The PDK used here is IHP SG13G2 with a modified .lib file: the timing, capacitance and power values were changed, while the .lef, .gds and wire RC files are unchanged. All results below are for the modified .lib, and differ from what the original PDK gives.

$ cat src/rtl/vga_rect_fill.sv
// Rectangle-fill pixel generator: accepts one rectangle command, clips it to the
// active display area and streams its pixels in raster order to the VGA write port.
module vga_rect_fill #(
    parameter int H_ACTIVE      = 640,
    parameter int V_ACTIVE      = 480,
    parameter int X_WIDTH       = 10,
    parameter int Y_WIDTH       = 9,
    parameter int CHANNEL_SIZES = 8
) (
    input  logic                     clk,
    input  logic                     rst,
    input  logic                     cmd_valid,
    output logic                     cmd_ready,
    input  logic [X_WIDTH-1:0]       cmd_x,
    input  logic [X_WIDTH-1:0]       cmd_w,
    input  logic [Y_WIDTH-1:0]       cmd_y,
    input  logic [Y_WIDTH-1:0]       cmd_h,
    input  logic [CHANNEL_SIZES-1:0] cmd_r,
    input  logic [CHANNEL_SIZES-1:0] cmd_g,
    input  logic [CHANNEL_SIZES-1:0] cmd_b,
    output logic                     plot,
    input  logic                     plot_ready,
    output logic [X_WIDTH-1:0]       x_out,
    output logic [Y_WIDTH-1:0]       y_out,
    output logic [CHANNEL_SIZES-1:0] r_out,
    output logic [CHANNEL_SIZES-1:0] g_out,
    output logic [CHANNEL_SIZES-1:0] b_out,
    output logic                     busy,
    output logic                     done
);

    localparam int XW1 = X_WIDTH + 1;
    localparam int YW1 = Y_WIDTH + 1;
    localparam logic [X_WIDTH:0] H_LIMIT = XW1'(H_ACTIVE);
    localparam logic [Y_WIDTH:0] V_LIMIT = YW1'(V_ACTIVE);

    typedef enum logic [1:0] {
        IDLE = 2'd0,
        FILL = 2'd1,
        DONE = 2'd2
    } state_t;

    state_t                   state_q, state_d;
    logic                     plot_q, plot_d;
    logic [X_WIDTH-1:0]       x_q, x_d;
    logic [Y_WIDTH-1:0]       y_q, y_d;
    logic [X_WIDTH-1:0]       xStart_q, xStart_d;
    logic [X_WIDTH:0]         xEnd_q, xEnd_d;
    logic [Y_WIDTH:0]         yEnd_q, yEnd_d;
    logic [CHANNEL_SIZES-1:0] r_q, r_d;
    logic [CHANNEL_SIZES-1:0] g_q, g_d;
    logic [CHANNEL_SIZES-1:0] b_q, b_d;

    logic [X_WIDTH:0] xSum;
    logic [Y_WIDTH:0] ySum;
    logic [X_WIDTH:0] xClip;
    logic [Y_WIDTH:0] yClip;
    logic [X_WIDTH:0] xNext;
    logic [Y_WIDTH:0] yNext;
    logic             cmdEmpty;
    logic             cmdAccept;
    logic             pixelTaken;

    // End coordinates are exclusive and one bit wider than the coordinates, so x+w never wraps.
    assign xSum  = {1'b0, cmd_x} + {1'b0, cmd_w};
    assign ySum  = {1'b0, cmd_y} + {1'b0, cmd_h};
    assign xClip = (xSum > H_LIMIT) ? H_LIMIT : xSum;
    assign yClip = (ySum > V_LIMIT) ? V_LIMIT : ySum;

    assign cmdEmpty = (cmd_w == '0) || (cmd_h == '0) ||
                      ({1'b0, cmd_x} >= H_LIMIT) || ({1'b0, cmd_y} >= V_LIMIT);

    assign cmdAccept  = cmd_valid && cmd_ready;
    assign pixelTaken = plot_q && plot_ready;
    assign xNext      = {1'b0, x_q} + XW1'(1);
    assign yNext      = {1'b0, y_q} + YW1'(1);

    always_comb begin
        state_d  = state_q;
        plot_d   = plot_q;
        x_d      = x_q;
        y_d      = y_q;
        xStart_d = xStart_q;
        xEnd_d   = xEnd_q;
        yEnd_d   = yEnd_q;
        r_d      = r_q;
        g_d      = g_q;
        b_d      = b_q;

        case (state_q)
            IDLE: begin
                if (cmdAccept) begin
                    r_d      = cmd_r;
                    g_d      = cmd_g;
                    b_d      = cmd_b;
                    xStart_d = cmd_x;
                    xEnd_d   = xClip;
                    yEnd_d   = yClip;
                    if (cmdEmpty) begin
                        state_d = DONE;
                    end else begin
                        x_d     = cmd_x;
                        y_d     = cmd_y;
                        plot_d  = 1'b1;
                        state_d = FILL;
                    end
                end
            end
            FILL: begin
                // Advance only on a taken pixel so stalls hold position and colour.
                if (pixelTaken) begin
                    if (xNext < xEnd_q) begin
                        x_d = xNext[X_WIDTH-1:0];
                    end else if (yNext < yEnd_q) begin
                        x_d = xStart_q;
                        y_d = yNext[Y_WIDTH-1:0];
                    end else begin
                        plot_d  = 1'b0;
                        state_d = DONE;
                    end
                end
            end
            DONE: begin
                state_d = IDLE;
            end
            default: begin
                state_d = IDLE;
                plot_d  = 1'b0;
            end
        endcase
    end

    always_ff @(posedge clk) begin
        if (rst) begin
            state_q  <= IDLE;
            plot_q   <= 1'b0;
            x_q      <= '0;
            y_q      <= '0;
            xStart_q <= '0;
            xEnd_q   <= '0;
            yEnd_q   <= '0;
            r_q      <= '0;
            g_q      <= '0;
            b_q      <= '0;
        end else begin
            state_q  <= state_d;
            plot_q   <= plot_d;
            x_q      <= x_d;
            y_q      <= y_d;
            xStart_q <= xStart_d;
            xEnd_q   <= xEnd_d;
            yEnd_q   <= yEnd_d;
            r_q      <= r_d;
            g_q      <= g_d;
            b_q      <= b_d;
        end
    end

    assign cmd_ready = (state_q == IDLE);
    assign busy      = (state_q != IDLE);
    assign done      = (state_q == DONE);
    assign plot      = plot_q;
    assign x_out     = x_q;
    assign y_out     = y_q;
    assign r_out     = r_q;
    assign g_out     = g_q;
    assign b_out     = b_q;

endmodule

$ cat config.mk
export PLATFORM = ihp-sg13g2
export DESIGN_NAME = vga_rect_fill
export DESIGN_NICKNAME = d
export VERILOG_FILES = /design/src/rtl/vga_rect_fill.sv
export SDC_FILE = /design/constraint.sdc
export NUM_CORES = 1
export LEC_CHECK = 0
export BUFFER_PORTS_ARGS = -buffer_cell sg13g2_buf_2
export CORE_MARGIN = 30
export CORE_UTILIZATION = 30
export DETAILED_ROUTE_END_ITERATION = 10
export LIB_FILES = /design/modified/sg13g2_stdcell_typ_1p20V_25C.lib
export PLACE_DENSITY = 0.47
export SYNTH_ARGS = -nofsm -noshare
export SYNTH_HDL_FRONTEND = slang
export SYNTH_SLANG_ARGS = --single-unit
$ cat constraint.sdc
create_clock -name clk -period 2.7 [get_ports clk]
set_input_delay 0.135 -clock clk [delete_from_list [all_inputs] [get_ports clk]]
set_output_delay 0.135 -clock clk [all_outputs]
set_load 0.01 [all_outputs]
$ cat ihp-sg13g2_excerpts/config.mk
# Excerpt of ihp-sg13g2/config.mk
# The design's config.mk overrides what is set with ?=.
export DONT_USE_CELLS += \
sg13g2_lgcp_1 \
sg13g2_sighold \
sg13g2_slgcp_1 \
sg13g2_dfrbp_2
export IO_PLACER_V ?= Metal2
export IO_PLACER_H ?= Metal3
export MIN_ROUTING_LAYER    ?= Metal2
export MAX_ROUTING_LAYER    ?= Metal5
$ cat ihp-sg13g2_excerpts/tech.lef
# Excerpt of ihp-sg13g2/lef/sg13g2_tech.lef
LAYER Metal2
  TYPE ROUTING ;
  DIRECTION VERTICAL ;
  PITCH 0.48 ;
  WIDTH 0.20 ;
END Metal2
LAYER Metal3
  TYPE ROUTING ;
  DIRECTION HORIZONTAL ;
  PITCH 0.42 ;
  WIDTH 0.20 ;
END Metal3
LAYER Metal4
  TYPE ROUTING ;
  DIRECTION VERTICAL ;
  PITCH 0.48 ;
  WIDTH 0.20 ;
END Metal4
LAYER Metal5
  TYPE ROUTING ;
  DIRECTION HORIZONTAL ;
  PITCH 0.42 ;
  WIDTH 0.20 ;
END Metal5
# Excerpt of ihp-sg13g2/lef/sg13g2_stdcell.lef
SITE CoreSite
  CLASS CORE ;
  SIZE 0.48 BY 3.78 ;
END CoreSite
$ cat ihp-sg13g2_excerpts/setRC.tcl
# Excerpt of ihp-sg13g2/setRC.tcl
# Resistance in kohm and capacitance in pF, per um of wire. Final timing uses extracted values instead.
set_layer_rc -layer Metal2 -resistance 2.53519E-03 -capacitance 1.69121E-04
set_layer_rc -layer Metal3 -resistance 1.54329E-03 -capacitance 1.82832E-04
set_layer_rc -layer Metal4 -resistance 6.31424E-04 -capacitance 1.66454E-04
set_layer_rc -layer Metal5 -resistance 6.84051E-04 -capacitance 8.57431E-05
set_wire_rc -signal -resistance 2.07259E-03 -capacitance 1.73072E-04
set_wire_rc -clock -resistance 2.48603E-03 -capacitance 1.44812E-04
$ cat ihp-sg13g2_excerpts/modified/cells.lib
/* modified .lib: these are not the original PDK's values */
/* Excerpt of the modified library that the flow read. Cells: for some kinds of gate, the type with
   the most instances after synthesis of the first run. Some cells of the worst setup path after
   layout of the first run are included. Delay tables are given for some arcs of that path, cut to
   the rows and columns near its slews and loads. Of an arc's conditions, only those that set its
   delay on the path are kept. The other tables are samples, cut to their first index points. Other
   cells, attributes and tables are omitted. */
/* /design/modified/sg13g2_stdcell_typ_1p20V_25C.lib (modified) */
library (sg13g2_stdcell_typ_1p20V_25C) {
  delay_model : table_lookup;
  capacitive_load_unit (1,pf);
  leakage_power_unit : "1pW";
  time_unit : "1ns";
  voltage_unit : "1V";
  input_threshold_pct_fall : 50;
  input_threshold_pct_rise : 50;
  nom_voltage : 1.2;
  output_threshold_pct_fall : 50;
  output_threshold_pct_rise : 50;
  slew_lower_threshold_pct_fall : 20;
  slew_lower_threshold_pct_rise : 20;
  slew_upper_threshold_pct_fall : 80;
  slew_upper_threshold_pct_rise : 80;
  power_lut_template (POWER_7x7ds1) {
    variable_1 : input_transition_time;
    variable_2 : total_output_net_capacitance;
  }
  lu_table_template (TIMING_DELAY_7x7ds1) {
    variable_1 : input_net_transition;
    variable_2 : total_output_net_capacitance;
  }
  power_lut_template (passive_POWER_7x1ds1) {
    variable_1 : input_transition_time;
  }
  cell (sg13g2_a21o_1) {
    area : 12.7008;
    pin (X) {
      direction : "output";
      function : "((A1*A2)+B1)";
      timing () {
        related_pin : "A1";
        timing_sense : positive_unate;
        timing_type : combinational;
        when : "!B1";
        cell_rise (TIMING_DELAY_7x7ds1) {
          index_1 ("0.0966, 0.174, 0.3294");
          index_2 ("0.001, 0.0234, 0.039");
          values ( \
            "0.120142, 0.193083, 0.238395", \
            "0.146329, 0.220426, 0.265773", \
            "0.1849, 0.260407, 0.305956" \
          );
        }
      }
    }
    pin (A1) {
      direction : "input";
      capacitance : 0.00266323;
    }
    pin (A2) {
      direction : "input";
      capacitance : 0.00275119;
    }
    pin (B1) {
      direction : "input";
      capacitance : 0.002579;
    }
  }
  cell (sg13g2_a21oi_1) {
    area : 9.072;
    cell_leakage_power : 80.1339;
    pin (Y) {
      direction : "output";
      function : "!((A1*A2)+B1)";
      internal_power () {
        related_pin : "B1";
        rise_power (POWER_7x7ds1) {
          index_1 ("0.0186, 0.0966");
          index_2 ("0.001, 0.0234, 0.039");
          values ( \
            "0.00209454, 0.00251245, 0.00247389", \
            "0.00203902, 0.00228001, 0.00232487" \
          );
        }
      }
    }
    pin (A1) {
      direction : "input";
      capacitance : 0.00295364;
    }
    pin (A2) {
      direction : "input";
      capacitance : 0.0029885;
    }
    pin (B1) {
      direction : "input";
      capacitance : 0.00282072;
    }
  }
  cell (sg13g2_and2_1) {
    area : 9.072;
    cell_leakage_power : 134.858;
    pin (X) {
      direction : "output";
      function : "(A*B)";
    }
    pin (A) {
      direction : "input";
      capacitance : 0.00236458;
    }
    pin (B) {
      direction : "input";
      capacitance : 0.00235859;
    }
  }
  cell (sg13g2_and3_1) {
    area : 12.7008;
    pin (X) {
      direction : "output";
      function : "(A*B*C)";
      timing () {
        related_pin : "C";
        timing_sense : positive_unate;
        timing_type : combinational;
        cell_rise (TIMING_DELAY_7x7ds1) {
          index_1 ("0.174, 0.3294, 0.6408");
          index_2 ("0.001, 0.0234, 0.039");
          values ( \
            "0.143612, 0.216433, 0.258038", \
            "0.173411, 0.249041, 0.290645", \
            "0.216371, 0.297905, 0.339905" \
          );
        }
      }
    }
    pin (A) {
      direction : "input";
      capacitance : 0.00235822;
    }
    pin (B) {
      direction : "input";
      capacitance : 0.0023384;
    }
    pin (C) {
      direction : "input";
      capacitance : 0.00234591;
    }
  }
  cell (sg13g2_buf_1) {
    area : 7.2576;
    cell_leakage_power : 122.452;
    pin (X) {
      direction : "output";
      function : "A";
      timing () {
        related_pin : "A";
        timing_sense : positive_unate;
        timing_type : combinational;
        cell_fall (TIMING_DELAY_7x7ds1) {
          index_1 ("0.0186, 0.0966");
          index_2 ("0.001, 0.0234, 0.039");
          values ( \
            "0.0532253, 0.10897, 0.144202", \
            "0.0863361, 0.143557, 0.178856" \
          );
        }
      }
    }
    pin (A) {
      direction : "input";
      capacitance : 0.00199178;
    }
  }
  cell (sg13g2_dfrbpq_1) {
    area : 48.9888;
    cell_leakage_power : 474.78;
    pin (Q) {
      direction : "output";
      function : "IQ";
      timing () {
        related_pin : "CLK";
        timing_sense : non_unate;
        timing_type : rising_edge;
        cell_rise (TIMING_DELAY_7x7ds1) {
          index_1 ("0.0186, 0.0966, 0.174");
          index_2 ("0.001, 0.0234, 0.039, 0.0648");
          values ( \
            "0.239157, 0.338981, 0.405254, 0.515215", \
            "0.296641, 0.397344, 0.463795, 0.573208", \
            "0.335915, 0.436433, 0.502867, 0.612263" \
          );
        }
      }
    }
    pin (CLK) {
      direction : "input";
      capacitance : 0.00204956;
      internal_power () {
        rise_power (passive_POWER_7x1ds1) {
          index_1 ("0.0186, 0.0966");
          values ( \
            "0.0130352, 0.0125794" \
          );
        }
      }
    }
    pin (D) {
      direction : "input";
      capacitance : 0.00105052;
    }
    pin (RESET_B) {
      direction : "input";
      capacitance : 0.00376413;
    }
    ff (IQ,IQN) {
      clear : "RESET_B'";
      clocked_on : "CLK";
      next_state : "D";
    }
  }
  cell (sg13g2_inv_1) {
    area : 5.4432;
    cell_leakage_power : 54.8128;
    pin (Y) {
      direction : "output";
      function : "!(A)";
      timing () {
        related_pin : "A";
        timing_sense : negative_unate;
        timing_type : combinational;
        cell_rise (TIMING_DELAY_7x7ds1) {
          index_1 ("0.0186, 0.0966");
          index_2 ("0.001, 0.0234, 0.039");
          values ( \
            "0.0248833, 0.102725, 0.155046", \
            "0.0481984, 0.154129, 0.208534" \
          );
        }
      }
    }
    pin (A) {
      direction : "input";
      capacitance : 0.00212191;
    }
  }
  cell (sg13g2_mux2_1) {
    area : 18.144;
    cell_leakage_power : 194.608;
    pin (X) {
      direction : "output";
      function : "(!S*A0)+(S*A1)";
      timing () {
        related_pin : "A0";
        timing_sense : positive_unate;
        timing_type : combinational;
        cell_rise (TIMING_DELAY_7x7ds1) {
          index_1 ("0.0186, 0.0966, 0.174");
          index_2 ("0.001, 0.0234, 0.039");
          values ( \
            "0.074652, 0.141382, 0.183326", \
            "0.108209, 0.175254, 0.217289", \
            "0.131045, 0.198933, 0.241104" \
          );
        }
      }
    }
    pin (A0) {
      direction : "input";
      capacitance : 0.00275274;
    }
    pin (A1) {
      direction : "input";
      capacitance : 0.00285576;
    }
    pin (S) {
      direction : "input";
      capacitance : 0.00499981;
    }
  }
  cell (sg13g2_nand2_1) {
    area : 7.2576;
    cell_leakage_power : 74.746;
    pin (Y) {
      direction : "output";
      function : "!(A*B)";
      internal_power () {
        related_pin : "B";
        rise_power (POWER_7x7ds1) {
          index_1 ("0.0186, 0.0966");
          index_2 ("0.001, 0.0234");
          values ( \
            "0.00153452, 0.00165058", \
            "0.00141451, 0.0015435" \
          );
        }
      }
    }
    pin (A) {
      direction : "input";
      capacitance : 0.00294365;
    }
    pin (B) {
      direction : "input";
      capacitance : 0.00303768;
    }
  }
  cell (sg13g2_nand3_1) {
    area : 9.072;
    pin (Y) {
      direction : "output";
      function : "!(A*B*C)";
      timing () {
        related_pin : "B";
        timing_sense : negative_unate;
        timing_type : combinational;
        cell_fall (TIMING_DELAY_7x7ds1) {
          index_1 ("0.0186, 0.0966");
          index_2 ("0.001, 0.0234, 0.039");
          values ( \
            "0.0693092, 0.245236, 0.366137", \
            "0.103091, 0.289985, 0.411496" \
          );
        }
      }
    }
    pin (A) {
      direction : "input";
      capacitance : 0.00293737;
    }
    pin (B) {
      direction : "input";
      capacitance : 0.00306968;
    }
    pin (C) {
      direction : "input";
      capacitance : 0.00303875;
    }
  }
  cell (sg13g2_nor2_1) {
    area : 7.2576;
    cell_leakage_power : 67.168;
    pin (Y) {
      direction : "output";
      function : "!(A+B)";
    }
    pin (A) {
      direction : "input";
      capacitance : 0.00282783;
    }
    pin (B) {
      direction : "input";
      capacitance : 0.00271473;
    }
  }
  cell (sg13g2_nor2b_2) {
    area : 12.7008;
    pin (Y) {
      direction : "output";
      function : "!(A+!B_N)";
      timing () {
        related_pin : "B_N";
        timing_sense : positive_unate;
        timing_type : combinational;
        cell_rise (TIMING_DELAY_7x7ds1) {
          index_1 ("0.174, 0.3294");
          index_2 ("0.0468, 0.078");
          values ( \
            "0.236441, 0.312982", \
            "0.269306, 0.345879" \
          );
        }
      }
    }
    pin (A) {
      direction : "input";
      capacitance : 0.00527463;
    }
    pin (B_N) {
      direction : "input";
      capacitance : 0.00249284;
    }
  }
  cell (sg13g2_o21ai_1) {
    area : 9.072;
    cell_leakage_power : 132.972;
    pin (Y) {
      direction : "output";
      function : "!((A1+A2)*B1)";
      timing () {
        related_pin : "A1";
        timing_sense : negative_unate;
        timing_type : combinational;
        cell_rise (TIMING_DELAY_7x7ds1) {
          index_1 ("0.0186, 0.0966, 0.174");
          index_2 ("0.001, 0.0234, 0.039");
          values ( \
            "0.0634994, 0.212446, 0.314435", \
            "0.0905809, 0.24323, 0.345488", \
            "0.10819, 0.269577, 0.372209" \
          );
        }
      }
    }
    pin (A1) {
      direction : "input";
      capacitance : 0.00256238;
    }
    pin (A2) {
      direction : "input";
      capacitance : 0.00253886;
    }
    pin (B1) {
      direction : "input";
      capacitance : 0.00243932;
    }
  }
  cell (sg13g2_or2_1) {
    area : 9.072;
    cell_leakage_power : 143.619;
    pin (X) {
      direction : "output";
      function : "(A+B)";
      timing () {
        related_pin : "A";
        timing_sense : positive_unate;
        timing_type : combinational;
        cell_rise (TIMING_DELAY_7x7ds1) {
          index_1 ("0.0186, 0.0966, 0.174");
          index_2 ("0.001, 0.0234");
          values ( \
            "0.079477, 0.172501", \
            "0.131878, 0.225639", \
            "0.165671, 0.260658" \
          );
        }
      }
    }
    pin (A) {
      direction : "input";
      capacitance : 0.00254281;
    }
    pin (B) {
      direction : "input";
      capacitance : 0.00236603;
    }
  }
  cell (sg13g2_tiehi) {
    area : 7.2576;
    cell_leakage_power : 73.1633;
    pin (L_HI) {
      direction : "output";
      function : "1";
    }
  }
  cell (sg13g2_xnor2_1) {
    area : 14.5152;
    cell_leakage_power : 266.831;
    pin (Y) {
      direction : "output";
      function : "!(A^B)";
      timing () {
        related_pin : "B";
        timing_sense : positive_unate;
        timing_type : combinational;
        when : "A";
        cell_fall (TIMING_DELAY_7x7ds1) {
          index_1 ("0.0966, 0.174, 0.3294");
          index_2 ("0.001, 0.0234");
          values ( \
            "0.118512, 0.225288", \
            "0.142213, 0.250308", \
            "0.176193, 0.287296" \
          );
        }
      }
    }
    pin (A) {
      direction : "input";
      capacitance : 0.00567801;
    }
    pin (B) {
      direction : "input";
      capacitance : 0.00513919;
    }
  }
}
# results with the modified .lib
== Use of the excerpt's cells after synthesis of the first run ==
Instances and area
  nand2_1: count 132, total area 958.0 um^2
  a21oi_1: count 89, total area 807.4 um^2
  dfrbpq_1: count 75, total area 3674.2 um^2
  nor2_1: count 74, total area 537.1 um^2
  buf_1: count 61, total area 442.7 um^2
  o21ai_1: count 60, total area 544.3 um^2
  inv_1: count 33, total area 179.6 um^2
  and2_1: count 25, total area 226.8 um^2
  xnor2_1: count 23, total area 333.8 um^2
  nand3_1: count 23, total area 208.7 um^2
  or2_1: count 19, total area 172.4 um^2
  a21o_1: count 18, total area 228.6 um^2
  mux2_1: count 9, total area 163.3 um^2
  and3_1: count 5, total area 63.5 um^2
  nor2b_2: count 1, total area 12.7 um^2
  tiehi: count 1, total area 7.3 um^2
  types not in the excerpt (20): count 177, total area 2116.6 um^2
  total: count 825, total area 10677.0 um^2

== Worst setup path after layout of the first run, arc by arc ==
With extracted wires. A load is pins plus wire; the timer also models wire resistance, so a delay can differ from the table's value at that load.
Launch
  kind: flip-flop to flip-flop
  launch clock arrival: 0.2814 ns
Arc by arc
  dfrbpq_1: pins CLK->Q, edges rise->rise, input wire delay 0.0000 ns, input transition 0.0271 ns, fanout 7, load capacitance 0.0291 pF, cell delay 0.3693 ns, output arrival 0.6507 ns
  and3_1: pins C->X, edges rise->rise, input wire delay 0.0004 ns, input transition 0.1891 ns, fanout 4, load capacitance 0.0190 pF, cell delay 0.2051 ns, output arrival 0.8562 ns
  nand3_1: pins B->Y, edges rise->fall, input wire delay 0.0001 ns, input transition 0.0884 ns, fanout 2, load capacitance 0.0099 pF, cell delay 0.1731 ns, output arrival 1.0294 ns
  xnor2_1: pins B->Y, edges fall->fall, input wire delay 0.0001 ns, input transition 0.1576 ns, fanout 3, load capacitance 0.0115 pF, cell delay 0.1877 ns, output arrival 1.2172 ns
  a22oi_1: pins A2->Y, edges fall->rise, input wire delay 0.0001 ns, input transition 0.1021 ns, fanout 3, load capacitance 0.0111 pF, cell delay 0.1586 ns, output arrival 1.3759 ns
  nand2b_1: pins B->Y, edges rise->fall, input wire delay 0.0001 ns, input transition 0.1454 ns, fanout 1, load capacitance 0.0035 pF, cell delay 0.1083 ns, output arrival 1.4842 ns
  a221oi_1: pins B2->Y, edges fall->rise, input wire delay 0.0000 ns, input transition 0.0622 ns, fanout 2, load capacitance 0.0164 pF, cell delay 0.2692 ns, output arrival 1.7535 ns
  nor3_2: pins B->Y, edges rise->fall, input wire delay 0.0003 ns, input transition 0.2701 ns, fanout 2, load capacitance 0.0088 pF, cell delay 0.0849 ns, output arrival 1.8388 ns
  buf_1: pins A->X, edges fall->fall, input wire delay 0.0001 ns, input transition 0.0575 ns, fanout 4, load capacitance 0.0190 pF, cell delay 0.1149 ns, output arrival 1.9538 ns
  o21ai_1: pins A1->Y, edges fall->rise, input wire delay 0.0001 ns, input transition 0.0679 ns, fanout 4, load capacitance 0.0173 pF, cell delay 0.1905 ns, output arrival 2.1444 ns
  nor2b_2: pins B_N->Y, edges rise->rise, input wire delay 0.0002 ns, input transition 0.1892 ns, fanout 7, load capacitance 0.0502 pF, cell delay 0.2470 ns, output arrival 2.3916 ns
  a21o_1: pins A1->X, edges rise->rise, input wire delay 0.0018 ns, input transition 0.1870 ns, fanout 1, load capacitance 0.0039 pF, cell delay 0.1591 ns, output arrival 2.5524 ns
End of the path
  arrival: 2.5524 ns
  required time: 2.8052 ns
  slack: 0.2527 ns

# results with the modified .lib
==> results of run 1 <==
power breakdown:
| part | switching (mW) | total (mW) | internal [mW] |
|---|---|---|---|
| logic | 0.352 | 0.581 | 0.229 |
| clock network | 0.358 | 1.12 | 0.757 |
| registers | 0.0486 | 1.95 | 1.90 |
| total | 0.758 | 3.65 | 2.89 |
placed cells by master (no fill, tap or decap), types with 28 or more instances in the layout:
| cell | n |
|---|---|
| nand2_1 | 132 |
| buf_2 | 113 |
| a21oi_1 | 89 |
| dfrbpq_1 | 75 |
| tiehi | 75 |
| nor2_1 | 74 |
| o21ai_1 | 60 |
| buf_1 | 56 |
| inv_1 | 38 |
| nor3_1 | 28 |
state kept, by name, summed over array words and instances, names as in the netlist:
name,cells
xEnd_q,10
xStart_q,10
x_out,10
yEnd_q,9
y_out,9
b_out,8
g_out,8
r_out,8
state_q,2
plot,1
critical path: stages (launching register included):
cell      delay, ps
dfrbpq_1        370
and3_1          210
nand3_1         170
xnor2_1         190
a22oi_1         160
nand2b_1        110
a221oi_1        270
nor3_2           80
buf_1           110
o21ai_1         190
nor2b_2         250
a21o_1          160
per-stage QoR:
step	hold WS (ps)	std cells	worst slack, ps
2_1_floorplan	271.0	899	530.5
3_5_place_dp	342.0	987	195.2
6_report	53.81	1011	252.7
4_1_cts	26.09	1009	155.4
5_1_grt	21.44	1011	61.68
3_3_place_gp	344.0	987	271.3
layer usage:
metal	vias to the layer above	global-route usage
Metal4	0	0
Metal3	52	0.1122
Metal5	-	0
Metal1	3151	-
Metal2	2593	0.1294
worst max-delay path by stage:
stage,startpoint,cells past startpoint,slack [ps],endpoint
finish,x_out[2],11,250,y_out[3]
global route,y_out[3],12,60,x_out[9]
CTS,y_out[3],12,160,x_out[4]
detailed placement,y_out[3],12,200,x_out[3]
global placement,y_out[3],12,270,x_out[3]
floorplan,y_out[2],13,530,x_out[9]
cell families after synthesis:
logic type      count (synthesis)  synth area share
flops                          75            0.3441
compound gates                215            0.2061
other cells                     1         0.0006797
xor+xnor                       35           0.04758
mux                             9           0.01529
buf+inv                       113           0.08701
simple gates                  377            0.2993
layout make-up:
type	count	share of cell area
Clock inverter	5	0.002143
Inverter	33	0.01415
Clock buffer	17	0.05902
Multi-Input combinational cell	636	0.4778
Sequential cell	75	0.2894
Tie cell	75	0.04287
Timing Repair Buffer	170	0.1146
==> out/results.tsv, run 1 <==
stage	metric	value	unit
grt	grt_overflow_total	0	
outcome	failed_checks	fanout limit	
finish	finalCoreUtilization	0.3643	
min_path	holdPathEnd	g_out[0]	
timing	drv_fanout	1	
synth	post-synth-top-area-cell	dfrbpq_1	
floorplan	die_x	248.7	um
synth	yosysWarnings	1	
cts	clockBufferDepth	2	
synth	synthFlopType	dfrbpq_1	
synth	netlist_top_cells_area	dfrbpq_1 (34%), nand2_1 (9.0%), a21oi_1 (7.6%)	
timing	slew_headroom	0.8058	
timing	worstMarginPinSlew	486.8	ps
detailed_routing	dr_wl_metal3	14330	um
worst_setup_path	path_class	reg2reg	
timing	fin_skew	6.968	ps
detailed_routing	wl_metal2	13160	um
job	drv_cap	0	
detailed_routing	routed.top_layer	Metal4	
synth	synth_area	10680	sq um
floorplan	core_area	34850	sq um
timing	hold_viol_final	0	
min_path	hold_path_class	in2reg	
placed_design	placed_cell_area	11900	sq um
detailed_routing	drtIter0Drc	272	
detailed_routing	drc	0	
detailed_routing	vias	5796	
synth	yosys_register_bits	75	
worst_setup_path	cp-start-kind	flop	
synth	seq_area_frac_synth	0.3441	
detailed_routing	totalWireLength	27680	um
timing	setup_tns	0	ps
synth	netlist_instances	825	
grt	grt_max_degree	17	
timing	report.final.slew_viol_count	0	
grt	grt_usage	0.06016	
outcome	status	finished, violations left	
worst_setup_path	worst-path-max-fanout	7	
synth	synth_most_common_cell	nand2_1	
cts	cts_tree	built	
cts	cts_setup_buffers	0	
floorplan	taps	0	
finish	regArea	3674	sq um
floorplan	dieArea	61830	sq um
finish	n_fill_cell	2354	
power	total_power	3.649	mW
placed_design	io_buffers	112	
worst_setup_path	r2r-end	y_out[3]	
grt	grt_pass1_wl	42120	um
timing	finalSetupViolCount	0	
finish	drive_above_1_share	0.1375	
timing	rsz0062_at_grt	no	
placed_design	place_hpwl	22550	um
cts	cts.sinks	75	
detailed_routing	drtAntennaViolNets	0	
timing	min_period_over_period	0.9064	
synth	yosys.cell_types.count	36	
worst_setup_path	reg2reg_setup_slack	250	ps
synth	synth_top_area_share	0.3441	
min_path	hold_depth	3	
grt	antenna_found_initial	0	
cts	cts-htree-levels	4	
floorplan	ios	113	
finish	area_growth	18.91	%
power	ir_drop	17.30	mV
detailed_routing	wl_metal4	184	um
detailed_routing	dr.pass1.iters	4	
floorplan	die_h	248.7	um
floorplan	start_util	0.3064	
finish	nets	1074	
detailed_routing	wl_per_cell	27.37	um
worst_setup_path	reg2reg_depth	11	
grt	grt_pass1_vias	6257	
synth	synth_area_per_cell	12.94	sq um
cts	clk_latency	280	ps
finish	multi_input_comb_area	6067	sq um
detailed_routing	via_per_inst	5.733	
placed_design	gp_congestion	0.5413	
min_path	worstHoldStart	cmd_g[0]	
worst_setup_path	crit_path_end_kind	flop	
timing	fmax	0.4086	GHz
power	p_per_area	287.4	nW/um^2
cts	clkTransAtPathRegs	30	ps
worst_setup_path	rr_startpoint	x_out[2]	
cts	cts-root-buf	buf_8	
finish	design_area	12700	sq um
timing	fin_crit	2447	ps
worst_setup_path	cp.arrival	2550	ps
cts	cts_resized	0	
floorplan	rows	49	
power	leakage	1751	nW
cts	numCtsBuffers	17	
worst_setup_path	crit_required	2810	ps
synth	synth_common_cells	nand2_1 (132), a21oi_1 (89), dfrbpq_1 (75)	
cts	ctsHoldBuffers	0	
finish	n_antenna_cell	0	
Note: power is estimated with default switching activity, not from simulation.
==> run 2: changes to the inputs <==
Settings changed: BUFFER_PORTS_ARGS -buffer_cell sg13g2_buf_2 to -buffer_cell sg13g2_buf_1, SLEW_MARGIN set to 10.
# results with the modified .lib
==> run 2 against run 1 <==
Sequential share of layout area is 0.48 points higher. Cell area is 1.6% lower. Clock power about the same. Non-clock buffer count up 1. Routed wire length up 0.38%. Core utilization shrank 0.59 points. Flip-flop and latch count is the same. Critical path type unchanged. The flow still finishes with violations (fanout limit).
==> out/results.tsv, run 2 (synthesis results as in run 1) <==
stage	metric	value	unit	change
power	p_per_area	290.1	nW/um^2	was 287.4 nW/um^2
worst_setup_path	rr_startpoint	y_out[0]		was x_out[2]
grt	grt_max_degree	17		unchanged
placed_design	dp_cells	982		was 987
detailed_routing	vias	5928		was 5796
timing	min_period_over_period	0.9154		was 0.9064
cts	numCtsBuffers	17		unchanged
worst_setup_path	critical-path-top-delay-family	simple AND/OR/NAND/NOR gates		unchanged
timing	finalSetupViolCount	0		unchanged
power	comb_power_share	0.154		was 0.159
job	drv_cap	0		unchanged
power	netSwitchingFraction	0.2077		about the same
min_path	hold_depth	3		unchanged
floorplan	die_x	248.7	um	unchanged
finish	n_antenna_cell	0		unchanged
placed_design	placed_cell_area	11650	sq um	was 11900 sq um
timing	hold_viol_final	0		unchanged
power	leakage	1750	nW	was 1751 nW
timing	drv_fanout	1		unchanged
worst_setup_path	path_depth	12		was 11
worst_setup_path	cp-start-kind	flop		unchanged
worst_setup_path	reg2reg_setup_slack	230	ps	was 250 ps
grt	grt_pass1_wl	41740	um	was 42120 um
cts	cts_tree	built		unchanged
timing	fmax	0.4046	GHz	was 0.4086 GHz
power	intPower	2.870	mW	was 2.889 mW
finish	design_area	12490	sq um	was 12700 sq um
finish	fin_cells	1012		was 1011
placed_design	io_buffers	112		unchanged
timing	report.final.slew_viol_count	0		unchanged
floorplan	start_util	0.3064		unchanged
floorplan	dieArea	61830	sq um	unchanged
cts	clockBufferDepth	2		unchanged
timing	slew_headroom	0.8169		was 0.8058
floorplan	core_area	34850	sq um	unchanged
timing	worstMarginPinSlew	459.2	ps	was 486.8 ps
worst_setup_path	crit_required	2770	ps	was 2810 ps
detailed_routing	wl_per_cell	27.45	um	was 27.37 um
worst_setup_path	slowest_delay	410	ps	was 370 ps
grt	grt_overflow_total	0		unchanged
cts	cts-htree-levels	4		unchanged
timing	fin_skew	5.930	ps	was 6.968 ps
finish	layout_commonest_cell	buf_1		was nand2_1
placed_design	place_hpwl	22520	um	was 22550 um
detailed_routing	totalWireLength	27780	um	was 27680 um
floorplan	rows	49		unchanged
timing	fin_crit	2472	ps	was 2447 ps
outcome	failed_checks	fanout limit		unchanged
detailed_routing	drtAntennaViolNets	0		unchanged
worst_setup_path	critPathSlowestCell	dfrbpq_1		unchanged
cts	cts-root-buf	buf_8		unchanged
grt	grt_usage	0.05965		was 0.06016
cts	clkTransAtPathRegs	30	ps	about the same
finish	regArea	3674	sq um	unchanged
outcome	status	finished, violations left		unchanged
min_path	worstHoldStart	cmd_r[6]		was cmd_g[0]
finish	drive_above_1_share	0.02866		was 0.1375
floorplan	die_h	248.7	um	unchanged
finish	layout_common_cells	buf_1 (168), nand2_1 (131), a21oi_1 (89)		was nand2_1 (132), buf_2 (113), a21oi_1 (89)
power	power_frac_seq	0.540		was 0.535
worst_setup_path	crit_chain	and4_1, nand3_1, or2_1, and2_1, nor4_2, a21o_2, nand3_1, o21ai_1, buf_1, buf_1, nor3_1, a221oi_1		was and3_1, nand3_1, xnor2_1, a22oi_1, nand2b_1, a221oi_1, nor3_2, buf_1, o21ai_1, nor2b_2, a21o_1
worst_setup_path	path_class	reg2reg		unchanged
power	clockPowerShare	0.306		about the same
cts	ctsHoldBuffers	0		unchanged
floorplan	taps	0		unchanged
cts	clk_latency	280	ps	about the same
worst_setup_path	cp.arrival	2540	ps	was 2550 ps
cts	cts.sinks	75		unchanged
finish	area_growth	16.99	%	was 18.91%
worst_setup_path	crit_buf_inv	2		was 1
finish	multi_input_comb_area	6071	sq um	was 6067 sq um
worst_setup_path	crit_path_end_kind	flop		unchanged
detailed_routing	drc	0		unchanged
finish	nets	1075		was 1074
grt	grt_pass1_vias	6263		was 6257
timing	hold_slack	52.52	ps	was 53.81 ps
finish	n_fill_cell	2400		was 2354
detailed_routing	drtIter0Drc	216		was 272
power	p_switching	0.7528	mW	was 0.7578 mW
timing	rsz0062_at_grt	no		unchanged
worst_setup_path	reg2reg_depth	12		was 11
worst_setup_path	worst-path-max-fanout	8		was 7
min_path	hold_path_class	in2reg		unchanged
timing	setup_tns	0	ps	unchanged
floorplan	ios	113		unchanged
worst_setup_path	cp-startpoint	y_out[0]		was x_out[2]
detailed_routing	via_per_inst	5.858		was 5.733
power	ir_drop	10.69	mV	was 17.30 mV
grt	antenna_found_initial	0		unchanged
placed_design	gp_congestion	0.5394		was 0.5413
detailed_routing	dr.pass1.iters	4		unchanged
run 2: routing by layer:
metal / part of all wire / wire, um / vias to the layer above / track usage
Metal3: 0.51 / 14240 / 72 / 0.1110
Metal1: - / - / 3149 / -
Metal2: 0.48 / 13220 / 2707 / 0.1286
Metal5: 0 / 0 / - / 0
Metal4: 0.012 / 325 / 0 / 0
run 2: worst min-delay path: cells and delay by family:
family                 cells  cell delay [ps]
AO/OA/AOI/OAI              1               50
buffers and inverters      1               50
AND/OR/NAND/NOR            1               40
run 2: per-stage QoR:
step | worst slack (ps) | util | power (mW)
2_1_floorplan | 530.5 | - | 2.359
3_3_place_gp | 266.9 | 0.3342 | 2.531
3_5_place_dp | 212.1 | 0.3342 | 2.529
4_1_cts | 183.2 | 0.3565 | 3.657
5_1_grt | 55.95 | 0.3584 | 3.782
6_report | 228.3 | 0.3584 | 3.624
run 2: cell type report:
| type | count | area share |
|---|---|---|
| flip-flops and latches | 75 | 0.2941 |
| inverters | 33 | 0.01438 |
| tie cells | 75 | 0.04357 |
| multi-input cells | 636 | 0.4860 |
| clock inverters | 5 | 0.002179 |
| clock buffers | 17 | 0.05999 |
| repair buffers | 171 | 0.09978 |
run 2: power by group through the flow:
stage                     registers [mW]  clock network, mW  logic [mW]
after global placement              1.97                  0       0.560
final                               1.96               1.11       0.557
after global routing                1.97               1.18       0.633
after detailed placement            1.97                  0       0.556
after floorplan                     1.96                  0       0.403
after CTS                           1.96               1.14       0.559
run 2: final timing paths:
| path | to |
|---|---|
| max | x_out[4] |
| min | r_out[6] |
| max reg2reg | x_out[4] |
| min reg2reg | yEnd_q[8] |
run 2: timing repair:
action,4_1_cts,5_1_grt
resized for setup,0,1
setup endpoints to repair,0,8
setup buffers,0,8
==> run 3: changes to the inputs <==
Settings changed: PLACE_DENSITY 0.47 to 0.48.
Clock period 2.7 ns to 2.2 ns, I/O delays scaled along.
# results with the modified .lib
==> run 3 against run 2 <==
The run still ends with fanout limit unresolved. Worst hold slack worse by 26 ps. Die area unchanged. Fmax up 15%. Via count up 2.0%. Register-to-register slack worse by 170 ps. Clock skew down 2.6 ps. Sequential power up 22%. Total power up 24%. Flip-flop and latch count unchanged. Clock-buffer cell count unchanged. Final cell count up 6.4%. Cell area up 5.5%. Critical path type unchanged. Largest cell class unchanged.
==> out/results.tsv, run 3 (synthesis results as in run 1) <==
stage	metric	value	unit	change
finish	layout_commonest_cell	buf_1		unchanged
worst_setup_path	slowest_delay	300	ps	was 410 ps
timing	fin_skew	3.352	ps	was 5.930 ps
power	ir_drop	7.953	mV	was 10.69 mV
finish	drive_above_1_share	0.05200		was 0.02866
power	total_power	4.496	mW	was 3.624 mW
grt	grt_pass1_vias	6416		was 6263
floorplan	taps	0		unchanged
timing	drv_fanout	1		unchanged
worst_setup_path	cp.arrival	2220	ps	was 2540 ps
worst_setup_path	critPathSlowestCell	dfrbpq_2		was dfrbpq_1
floorplan	start_util	0.3064		unchanged
cts	cts_tree	built		unchanged
worst_setup_path	setup.worst_path.end	x_out[9]		was x_out[4]
grt	use_metal4	0		unchanged
floorplan	rows	49		unchanged
worst_setup_path	worst-path-max-fanout	8		unchanged
floorplan	die_h	248.7	um	unchanged
worst_setup_path	r2r-end	x_out[9]		was x_out[4]
grt	gr-usage-metal2	0.1310		was 0.1286
timing	finalSetupViolCount	0		unchanged
cts	cts-htree-levels	4		unchanged
timing	worstMarginPinSlew	374.1	ps	was 459.2 ps
worst_setup_path	cp-startpoint	x_out[0]		was y_out[0]
floorplan	dieArea	61830	sq um	unchanged
grt	grt.busiest_layer	Metal2		unchanged
min_path	worstHoldStart	cmd_g[1]		was cmd_r[6]
worst_setup_path	path_class	reg2reg		unchanged
grt	grt_usage	0.05997		was 0.05965
cts	clk_latency	290	ps	was 280 ps
detailed_routing	vias	6045		was 5928
detailed_routing	drtAntennaViolNets	0		unchanged
detailed_routing	via_per_inst	5.613		was 5.858
timing	rsz0062_at_grt	yes		was no
worst_setup_path	cp-start-kind	flop		unchanged
grt	grt_pass1_wl	41890	um	was 41740 um
cts	clkTransAtPathRegs	30	ps	about the same
power	p_per_area	341.0	nW/um^2	was 290.1 nW/um^2
detailed_routing	dr.pass1.iters	4		unchanged
cts	numCtsBuffers	17		unchanged
finish	n_fill_cell	2363		was 2400
placed_design	place_hpwl	22660	um	was 22520 um
finish	layout_common_cells	buf_1 (214), nand2_1 (130), a21oi_1 (88)		was buf_1 (168), nand2_1 (131), a21oi_1 (89)
job	drv_cap	0		unchanged
min_path	hold_path_class	in2reg		unchanged
floorplan	die_x	248.7	um	unchanged
detailed_routing	wl_per_cell	25.86	um	was 27.45 um
finish	regArea	3685	sq um	was 3674 sq um
detailed_routing	drc	0		unchanged
grt	antenna_found_initial	0		unchanged
cts	cts-root-buf	buf_8		unchanged
worst_setup_path	reg2reg_depth	14		was 12
placed_design	gp_congestion	0.5444		was 0.5394
floorplan	core_area	34850	sq um	unchanged
finish	nets	1140		was 1075
worst_setup_path	crit_path_end_kind	flop		unchanged
worst_setup_path	rr_startpoint	x_out[0]		was y_out[0]
outcome	failed_checks	fanout limit		unchanged
power	leakage	1706	nW	was 1750 nW
timing	slew_headroom	0.8508		was 0.8169
timing	fin_crit	2142	ps	was 2472 ps
worst_setup_path	reg2reg_setup_slack	60	ps	was 230 ps
placed_design	io_buffers	112		unchanged
grt	grt_overflow_total	0		unchanged
floorplan	ios	113		unchanged
finish	area_growth	23.48	%	was 16.99%
grt	use_metal3	0.1102		was 0.1110
timing	report.final.slew_viol_count	0		unchanged
timing	fmax	0.4669	GHz	was 0.4046 GHz
cts	clockBufferDepth	2		unchanged
timing	min_period_over_period	0.9736		was 0.9154
worst_setup_path	crit_required	2280	ps	was 2770 ps
detailed_routing	drtIter0Drc	266		was 216
grt	grt_max_degree	17		unchanged
timing	hold_slack	26.13	ps	was 52.52 ps
detailed_routing	totalWireLength	27850	um	was 27780 um
outcome	status	finished, violations left		unchanged
cts	cts.sinks	75		unchanged
finish	multi_input_comb_area	6105	sq um	was 6071 sq um
worst_setup_path	crit_chain	buf_8, nor2b_2, nand2b_1, a221oi_1, buf_2, a21oi_2, nor4_2, a221oi_1, buf_2, nor2_2, buf_2, a21oi_1, or2_1, a221oi_1		was and4_1, nand3_1, or2_1, and2_1, nor4_2, a21o_2, nand3_1, o21ai_1, buf_1, buf_1, nor3_1, a221oi_1
timing	hold_viol_final	0		unchanged
finish	n_antenna_cell	0		unchanged
run 3: cell count changes in the layout (fill, tap and decap cells not counted), moves of 2 or more:
cell / previous run / this run
buf_1: 168 / 214
buf_2: 3 / 10
dfrbpq_1: 75 / 69
dfrbpq_2: 0 / 6
dlygate4sd3_1: 0 / 5
buf_8: 1 / 5
buf_4: 0 / 2
nor2_1: 74 / 72
nor2_2: 1 / 3
nor2b_1: 16 / 14
nor2b_2: 1 / 3
run 3: worst min-delay path by stage:
stage,to,slack (ps),cells past startpoint
floorplan,b_out[0],250,2
global route,g_out[3],0.7,3
global placement,b_out[2],310,3
CTS,g_out[1],0.02,3
finish,g_out[1],30,3
detailed placement,b_out[2],310,3
run 3: repair_timing:
item | CTS | global route
setup buffers | 3 | 12
endpoints found under the hold margin | 4 | 1
pin swaps | 3 | 27
hold buffers | 4 | 1
endpoints found under the setup margin | 6 | 20
gates resized for setup | 1 | 22
run 3: worst max-delay path: cells and delay by family (launching register included):
family | cells | cell delay [ps]
AO/OA/AOI/OAI | 5 | 560
buffers and inverters | 4 | 500
AND/OR/NAND/NOR | 5 | 580
flip-flops | 1 | 300
run 3: final cells by class:
cell class,instances,area share
clock buffer,17,0.05683
clock inverter,5,0.002064
inverter,33,0.01362
multi-input combinational,636,0.4631
sequential,75,0.2795
tie,75,0.04128
timing repair buffer,236,0.1437
run 3: stage by stage:
stage                     std cells  TNS, ps  utilization  setup slack, ps  cell area (sq um)
after global routing           1077    -1169       0.3783           -107.4              13190
final                          1077        0       0.3783            58.03              13190
after global placement         1035        0       0.3476            32.10              12110
after CTS                      1064        0       0.3727           0.9766              12990
after floorplan                 899        0            -            30.46              11210
after detailed placement       1035   -70.20       0.3476           -21.37              12110
run 3: power breakdown:
group | internal (mW) | total, mW | switching (mW)
combinational | 0.305 | 0.754 | 0.449
sequential | 2.34 | 2.39 | 0.0523
clock | 0.930 | 1.35 | 0.421
run 3: per-layer routing:
| layer | vias up | wire length, um |
|---|---|---|
| Metal1 | 3282 | - |
| Metal2 | 2694 | 13450 |
| Metal3 | 69 | 14080 |
| Metal4 | 0 | 316 |
| Metal5 | - | 0 |
